--- src/rtl/conv_layer_sched.sv ---
// Layer sequencer: steps through a per-layer shape table, driving load requests and conv starts.
// Define CONV_SCHED_WATCHDOG_EN to add a LOAD/CONV watchdog that raises err_wdt and aborts.
module conv_layer_sched #(
  parameter int unsigned MAX_LAYERS = 7,
  parameter int unsigned WDT_CYCLES = 65535
) (
  input  logic        clk,
  input  logic        rst_n,
  input  logic        cfg_we,
  input  logic [2:0]  cfg_addr,
  input  logic [16:0] cfg_wdata,
  input  logic [2:0]  num_layers,
  input  logic        start,
  input  logic        abort,
  input  logic        load_done,
  input  logic        convFinish,
  input  logic        wfifo_wen,
  output logic [2:0]  cnn_state,
  output logic [5:0]  W,
  output logic [5:0]  H,
  output logic [4:0]  C,
  output logic        load_req,
  output logic        convStart,
  output logic        busy,
  output logic        done,
  output logic        err_cnt,
  output logic        err_cfg,
  output logic        err_wdt
);

  typedef enum logic [2:0] {StIdle, StLoad, StStart, StConv, StNext, StDone} state_e;

  state_e      state_q, state_d;
  logic [2:0]  idx_q, idx_d, n_q, n_d;
  logic        skip_q, skip_d;
  logic [10:0] beat_q, beat_d, area;
  logic        err_cnt_q, err_cnt_d, err_cfg_q, err_cfg_d;
  logic [5:0]  w_q, w_d, h_q, h_d;
  logic [4:0]  c_q, c_d;
  logic        load_req_q, load_req_d, conv_start_q, conv_start_d;
  logic        busy_q, busy_d, done_q, done_d;
  logic [16:0] entry;
  logic        tbl_we;
  logic [16:0] tbl_q [MAX_LAYERS];
`ifdef CONV_SCHED_WATCHDOG_EN
  logic [15:0] wdt_q, wdt_d;
  logic        err_wdt_q, err_wdt_d;
`endif

  // The table is frozen for the whole run; a start in the same cycle takes priority.
  assign tbl_we = (state_q == StIdle) && !start && cfg_we && (32'(cfg_addr) < MAX_LAYERS);

  always_comb begin
    state_d   = state_q;
    idx_d     = idx_q;
    n_d       = n_q;
    skip_d    = skip_q;
    beat_d    = beat_q;
    err_cnt_d = err_cnt_q;
    err_cfg_d = err_cfg_q;
`ifdef CONV_SCHED_WATCHDOG_EN
    err_wdt_d = err_wdt_q;
    wdt_d     = wdt_q;
`endif
    area = {5'd0, w_q} * {5'd0, h_q};
    unique case (state_q)
      StIdle: begin
        if (start && !abort) begin
          if (num_layers != 3'd0 && 32'(num_layers) <= MAX_LAYERS) begin
            n_d       = num_layers;
            idx_d     = 3'd0;
            err_cnt_d = 1'b0;
            err_cfg_d = 1'b0;
`ifdef CONV_SCHED_WATCHDOG_EN
            err_wdt_d = 1'b0;
`endif
            state_d   = StLoad;
          end else begin
            err_cfg_d = 1'b1;
          end
        end
      end
      StLoad: begin
        if (w_q == 6'd0 || h_q == 6'd0 || c_q == 5'd0) begin
          err_cfg_d = 1'b1;
          skip_d    = 1'b1;
          state_d   = StNext;
        end else if (load_done) begin
          skip_d  = 1'b0;
          state_d = StStart;
        end
      end
      StStart: begin
        beat_d  = 11'd0;
        state_d = StConv;
      end
      StConv: begin
        if (wfifo_wen) beat_d = beat_q + 11'd1;
        if (convFinish) state_d = StNext;
      end
      StNext: begin
        if (!skip_q && beat_q != area) err_cnt_d = 1'b1;
        if (idx_q == n_q - 3'd1) begin
          state_d = StDone;
        end else begin
          idx_d   = idx_q + 3'd1;
          state_d = StLoad;
        end
      end
      StDone:  state_d = StIdle;
      default: state_d = StIdle;
    endcase
`ifdef CONV_SCHED_WATCHDOG_EN
    if (state_q == StLoad || state_q == StConv) begin
      wdt_d = wdt_q + 16'd1;
      if (wdt_d == 16'(WDT_CYCLES)) begin
        err_wdt_d = 1'b1;
        state_d   = StIdle;
      end
    end
`endif
    if (abort) state_d = StIdle;
`ifdef CONV_SCHED_WATCHDOG_EN
    if (state_d != state_q) wdt_d = 16'd0;
`endif

    // Outputs are registered from the next state so they line up with the state they describe.
    entry = tbl_q[idx_d];
    w_d   = w_q;
    h_d   = h_q;
    c_d   = c_q;
    if (state_d == StLoad && state_q != StLoad) {w_d, h_d, c_d} = entry;
    load_req_d   = (state_d == StLoad) && (entry[16:11] != 6'd0) && (entry[10:5] != 6'd0) &&
                   (entry[4:0] != 5'd0);
    conv_start_d = (state_d == StStart);
    busy_d       = (state_d != StIdle);
    done_d       = (state_d == StDone);
  end

  always_ff @(posedge clk) begin
    if (!rst_n) begin
      state_q      <= StIdle;
      idx_q        <= 3'd0;
      n_q          <= 3'd0;
      skip_q       <= 1'b0;
      beat_q       <= 11'd0;
      err_cnt_q    <= 1'b0;
      err_cfg_q    <= 1'b0;
      w_q          <= 6'd0;
      h_q          <= 6'd0;
      c_q          <= 5'd0;
      load_req_q   <= 1'b0;
      conv_start_q <= 1'b0;
      busy_q       <= 1'b0;
      done_q       <= 1'b0;
      tbl_q        <= '{default: '0};
`ifdef CONV_SCHED_WATCHDOG_EN
      wdt_q        <= 16'd0;
      err_wdt_q    <= 1'b0;
`endif
    end else begin
      state_q      <= state_d;
      idx_q        <= idx_d;
      n_q          <= n_d;
      skip_q       <= skip_d;
      beat_q       <= beat_d;
      err_cnt_q    <= err_cnt_d;
      err_cfg_q    <= err_cfg_d;
      w_q          <= w_d;
      h_q          <= h_d;
      c_q          <= c_d;
      load_req_q   <= load_req_d;
      conv_start_q <= conv_start_d;
      busy_q       <= busy_d;
      done_q       <= done_d;
      if (tbl_we) tbl_q[cfg_addr] <= cfg_wdata;
`ifdef CONV_SCHED_WATCHDOG_EN
      wdt_q        <= wdt_d;
      err_wdt_q    <= err_wdt_d;
`endif
    end
  end

  assign cnn_state = idx_q;
  assign W         = w_q;
  assign H         = h_q;
  assign C         = c_q;
  assign load_req  = load_req_q;
  assign convStart = conv_start_q;
  assign busy      = busy_q;
  assign done      = done_q;
  assign err_cnt   = err_cnt_q;
  assign err_cfg   = err_cfg_q;
`ifdef CONV_SCHED_WATCHDOG_EN
  assign err_wdt   = err_wdt_q;
`else
  assign err_wdt   = 1'b0;
`endif

endmodule
--- config.mk ---
export PLATFORM = asap7
export DESIGN_NAME = conv_layer_sched
export DESIGN_NICKNAME = d
export VERILOG_FILES = /design/src/rtl/conv_layer_sched.sv
export SDC_FILE = /design/constraint.sdc
export NUM_CORES = 1
export LEC_CHECK = 0
export BUFFER_PORTS_ARGS = -buffer_cell BUFx2_ASAP7_75t_R
export CAP_MARGIN = 20
export CORE_MARGIN = 1.5
export CORE_UTILIZATION = 56
export CORNER = TC
export CTS_CLUSTER_DIAMETER = 40
export DETAILED_ROUTE_END_ITERATION = 12
export PLACE_DENSITY = 0.79
export SLEW_MARGIN = 20
export SYNTH_ARGS = -nofsm -noshare
export SYNTH_HDL_FRONTEND = slang
export SYNTH_SLANG_ARGS = --single-unit
--- constraint.sdc ---
# times in ps, capacitances in fF
create_clock -name clk -period 570 [get_ports clk]
set_clock_uncertainty 15 [all_clocks]
set_input_delay 114 -clock clk [delete_from_list [all_inputs] [get_ports clk]]
set_output_delay 114 -clock clk [all_outputs]
set_load 1 [all_outputs]
==> Yosys cells after proc, flatten, opt, wreduce, memory -nomap -nowiden <==
Cells that the tools add are included.
{ "totals": {"regBits": 163, "inputBits": 31, "output_inout_bits": 27, "word_cells": 109} }
{ "op_classes": {"n_addsub": 3, "n_mul": 1, "order_cmp": 4, "n_eq_ne": 15, "mux": 30, "n_bitwise": 2, "n_reduce_logical": 33} }
{ "op_table": {"columns": ["operator", "count"], "rows": [
  ["$bwmux W119", 1],
  ["$bmux W17 S3", 1],
  ["$demux W17 S3", 1],
  ["$mux W17", 3],
  ["$mux W3", 10],
  ["$pmux W11 S2", 1],
  ["$pmux W3 S5", 1],
  ["$logic_not A6 Y1", 2],
  ["$reduce_bool A6 Y1", 2],
  ["$add A11 B1 Y11 const B", 1],
  ["$mul A6 B6 Y11", 1],
  ["$mux W11", 1],
  ["$ne A11 B11 Y1", 1],
  ["$logic_and A1 B1 Y1", 10],
  ["$eq A3 B2 Y1 const B", 3],
  ["$ge A4 B4 Y1 const B", 2],
  ["$mux W1", 8],
  ["$not A3 Y4", 2],
  ["$reduce_bool A2 Y1", 4],
  ["$eq A3 B1 Y1 const B", 2],
  ["$eq A3 B3 Y1 const B", 2],
  ["$ne A2 B2 Y1 const B", 3],
  ["$pmux W3 S2", 1],
  ["$reduce_and A3 Y1", 2],
  ["other kinds (16)", 23]
]} }

==> Longest topological paths before layout <==
{ "logic_depth": {"word_depth": 12, "depth_mapped": 18, "mapped_depth_nobuf": 17} }

==> Worst setup path after synthesis <==
Ideal clock, no wire load.
{ "synth_timing": {"kind": "flip-flop to flip-flop", "start": "register w_q[2] (netlist: W[2])", "end": "register err_cnt_q (netlist: err_cnt)", "setup_time_ps": 5.4, "arrival_ps": 623.9, "path_slack_ps": -74.2, "stages_incl_launch_ff": 19, "n_path_buf": 1, "synth_period_minus_slack_ps": 644.2, "path_cell_list": "DFFHQNx1 > BUFx2 > NOR2x1 > XOR2x2 > XNOR2x2 > OR3x1 > INVx1 > FAx1 > FAx1 > FAx1 > MAJx2 > MAJx2 > OA21x2 > OA21x2 > OA22x2 > XNOR2x2 > OR4x1 > AO32x1 > AND2x2"} }
{ "synth_via": {"elab_chain_cells": 5} }
{ "synth_lines": {"columns": ["item", "line", "source"], "rows": [
  ["start: declaration", "38", "logic [5:0] w_q, w_d, h_q, h_d;"],
  ["start signal: assignment", "169", "w_q <= w_d;"],
  ["$mul A6 B6 Y11", "65", "area = {5'd0, w_q} * {5'd0, h_q};"],
  ["$ne A11 B11 Y1", "102", "if (!skip_q && beat_q != area) err_cnt_d = 1'b1;"],
  ["$logic_and A1 B1 Y1", "102", null],
  ["$ne A2 B2 Y1 (no line)", null, null],
  ["$reduce_and A4 Y1 (no line)", null, null],
  ["end signal: assignment", "167", "err_cnt_q <= err_cnt_d;"],
  ["end: declaration", "37", "logic err_cnt_q, err_cnt_d, err_cfg_q, err_cfg_d;"]
]} }
Every way passes these cells.
A chain may end at the register's enable or synchronous reset.

==> Worst setup path in the final report <==
{ "layout_timing": {"start": "register h_q[1] (netlist: H[1])", "end": "register err_cnt_q (netlist: err_cnt)"} }
{ "layout_via": {"elab_chain_cells": 5} }
{ "layout_lines": {"columns": ["item", "line", "source"], "rows": [
  ["start: declaration", "38", null],
  ["start signal: assignment", "150", "h_q <= 6'd0;"],
  ["start signal: assignment", "170", "h_q <= h_d;"],
  ["$mul A6 B6 Y11", "65", null],
  ["$ne A11 B11 Y1", "102", null],
  ["$logic_and A1 B1 Y1", "102", null],
  ["$ne A2 B2 Y1 (no line)", null, null],
  ["$reduce_and A4 Y1 (no line)", null, null]
]} }
Every way passes these cells.

==> run summary <==
Rows: 57
share of cells above drive strength 1: 46.0%
Slew Limit Fails: 0
YS warnings: 1
post-layout min period: 617 ps
Post-Layout Inst Area: 149 µm²
Hold Buf Count CTS: 0
max-capacitance violation count: 0
Routed wire per std cell: 2.23 µm
Peak VDD IR: 1990 µV
Worst setup SP type: register
DRC: 0
Die Span Y: 18.6 µm
Final GP Congestion: 0.586
CTS tree: done
CP most frequent cell: FAx1
H-tree levels: 4
endpoints failing setup: 1
1st-pass router iterations: 4
pin count of the biggest net entering global routing: 79
Hold WC Path Type: in -> reg
top cell type's share of synthesized area: 35.0%
Starting Density: 56.8%
critical path capture point type: register
Sink Count: 163
delay-heaviest family, CP: adder cells
clock root buffer: BUFx4
failing checks: negative setup slack
crit-path cells: NOR2x2, XOR2x2, XNOR2x2, OR3x1, INVx1, FAx1, BUFx3, FAx1, FAx1, MAJx2, MAJx2, OA21x2, OA21x2, OA22x2, XNOR2x2, OR4x1, AO32x1, AND2x2
Final ANT Viol Nets: 0
Async S/R FF share, synth: 0%
Avg Synthesized Cell Area: 0.132 µm²
Slowest cell on crit path: DFFHQNx2
syn_nets: 1073
unrepaired setup endpoints after global routing: true
DR vias/cell: 7.99
Core Region: 239 µm²
Setup WS post-layout: -47.2 ps
Rel. slew slack: 40.0%
vias in the first global route: 8559
CTS Buffer Depth: 2
Hold Vio Cnt, Final: 0
Final Routed Wirelength: 2710 µm
register area share after synthesis: 35.0%
Total GRT Usage: 9.34%
sum of buffers and inverters on the critical path: 2
Highest Signal Layer: M5
CTS buffer count: 17
WP data required: 634 ps
ranking of synthesized cells by area: DFFHQNx1 (35%), OA211x2 (14%), NAND2x1 (10%), BUFx2 (3.9%), AND2x2 (3.2%)
Via Count: 9721
Placed Area: 143 µm²
cell taking the most area after synthesis: DFFHQNx1
dpl cells: 1179
crit-path max FO: 6
wl on M2: 1030 µm
first-pass GRT wire length: 4250 µm
post-synth cell types: 47
Nets: 1134
CP peak stage delay: 73 ps
non-filler cells, final: 1216
Clk Latency, worst-skew pair: 89 ps
Syn Inst Count: 1028
DR WL M4: 239 µm
Post-Syn Area: 136 µm²
number of DRC markers in iteration 0: 273
#FFs+latches synth: 163
clock slew at reported path FFs: 21 ps
I/O pins: 58
status: finished with violations
M3 WL: 1380 µm
Worst Tran Pin Value: 192 ps
Layout area overhead: 9.72%
DIE WIDTH: 18.6 µm
dpl hpwl: 1860 µm
fin crit share: 108%
Peak Freq: 1620 MHz
Power Density: 4880 nW/µm²
Antenna diodes: 0
Synth Flop Type: DFFHQNx1
port buffer count: 56
Worst Path Arrival: 681 ps
Pleak: 157 nW
Crit Path Category: reg -> reg
Remaining Overflow, GRT: 0
die footprint: 345 µm²
[cell type report]
cell class | count | area, µm²
fill | 1205 | 90.2
multi-input combinational | 705 | 78.6
sequential | 163 | 47.5
timing repair buffer | 129 | 10.7
clock buffer | 19 | 3.56
tap | 114 | 3.32
inverter | 72 | 3.18
clock inverter | 13 | 2.16
tie | 1 | 0.0437
[sequential cells by signal (all words and copies together) (netlist names), 3 cells and up]
register   flops
n_q            3
cnn_state      3
beat_q        11
H              6
tbl_q        119
state_q        3
C              5
W              6
[per-layer routing]
metal	GRT usage, %	vias up
M1	-	3687
M2	21.8	5423
M3	19.3	557
M4	2.00	54
M5	2.12	0
M6	0	0
M7	0	-
[repair_timing]
action / CTS / global route
setup buffers: 3 / 2
resized for setup: 1 / 0
pin swaps: 7 / 3
setup endpoints to repair: 1 / 1
[logic make-up (layout without fill, tap and decap cells)]
kind of cell,count (synthesis),after routing,synth area share [%]
AOI/OAI and AO/OA,294,294,26.8
DFF,163,163,35.0
buffers and inverters,159,233,7.29
xor gates and xnor gates,39,39,4.62
other,1,1,0.0322
adders and majority gates,24,24,3.07
and+or+nand+nor,348,348,23.2
[synth_stat cells (2+ instances only)]
master / instances
OA211x2: 167
DFFHQNx1: 163
NAND2x1: 155
BUFx2: 72
INVx1: 71
AND2x2: 50
NOR2x1: 37
OR3x1: 27
XNOR2x2: 26
AND3x1: 24
AO21x1: 23
OR2x2: 23
OA21x2: 20
AOI21x1: 19
FAx1: 14
OAI21x1: 13
AND4x1: 12
XOR2x2: 11
AOI211x1: 10
BUFx3: 10
MAJx2: 10
OR4x1: 8
OA31x2: 7
AO211x2: 6
OA222x2: 6
AO32x1: 5
AO222x2: 4
AO22x1: 4
BUFx4f: 4
NAND3x1: 4
OA22x2: 4
OR5x1: 3
AO31x2: 2
[power by group]
| part | switching [mW] | internal [mW] |
|---|---|---|
| combinational | 0.0397 | 0.0397 |
| sequential | 0.00676 | 0.351 |
| clock | 0.148 | 0.142 |
| total | 0.195 | 0.533 |
[per-stage QoR]
step	TNS [ps]	setup slack (ps)	total power, mW	utilization (%)	hold WS (ps)
after floorplan	-39.0	-39.0	0.429	-	54.4
after global placement	-45.9	-45.9	0.448	59.7	61.1
after detailed placement	-56.3	-56.3	0.449	59.7	60.8
after CTS	-44.9	-44.9	0.729	62.2	47.1
after global routing	-66.4	-66.4	0.742	62.3	45.9
final	-47.2	-47.2	0.728	62.3	48.9
[cells in the final DEF (no fill, tap or decap), types with 13 or more instances in the layout]
master,n
AO21x1,23
DFFHQNx1,162
FAx1,14
OR3x1,27
INVx1,71
OA21x2,20
NAND2x1,155
OR2x2,23
NOR2x1,34
OAI21x1,13
BUFx10,16
BUFx2,56
XNOR2x2,26
OA211x2,167
AND2x2,50
AND3x1,24
AOI21x1,19
BUFx3,70
[worst paths after layout]
| kind | startpoint | to | slack [ps] | cells past startpoint |
|---|---|---|---|---|
| max | H[1] | err_cnt | -47 | 18 |
| min | cfg_wdata[11] | tbl_q[11] | 49 | 2 |
| max reg2reg | H[1] | err_cnt | -47 | 18 |
| min reg2reg | skip_q | skip_q | 61 | 2 |
[worst reg2reg max path, stage delays in order (launching register included)]
cell and delay [ps]:
DFFHQNx2 73, NOR2x2 20, XOR2x2 36, XNOR2x2 36, OR3x1 28, INVx1 16, FAx1 45, BUFx3 26
FAx1 35, FAx1 34, MAJx2 36, MAJx2 30, OA21x2 25, OA21x2 23, OA22x2 26, XNOR2x2 27
OR4x1 33, AO32x1 29, AND2x2 20
(Power assumes the default switching activity.)
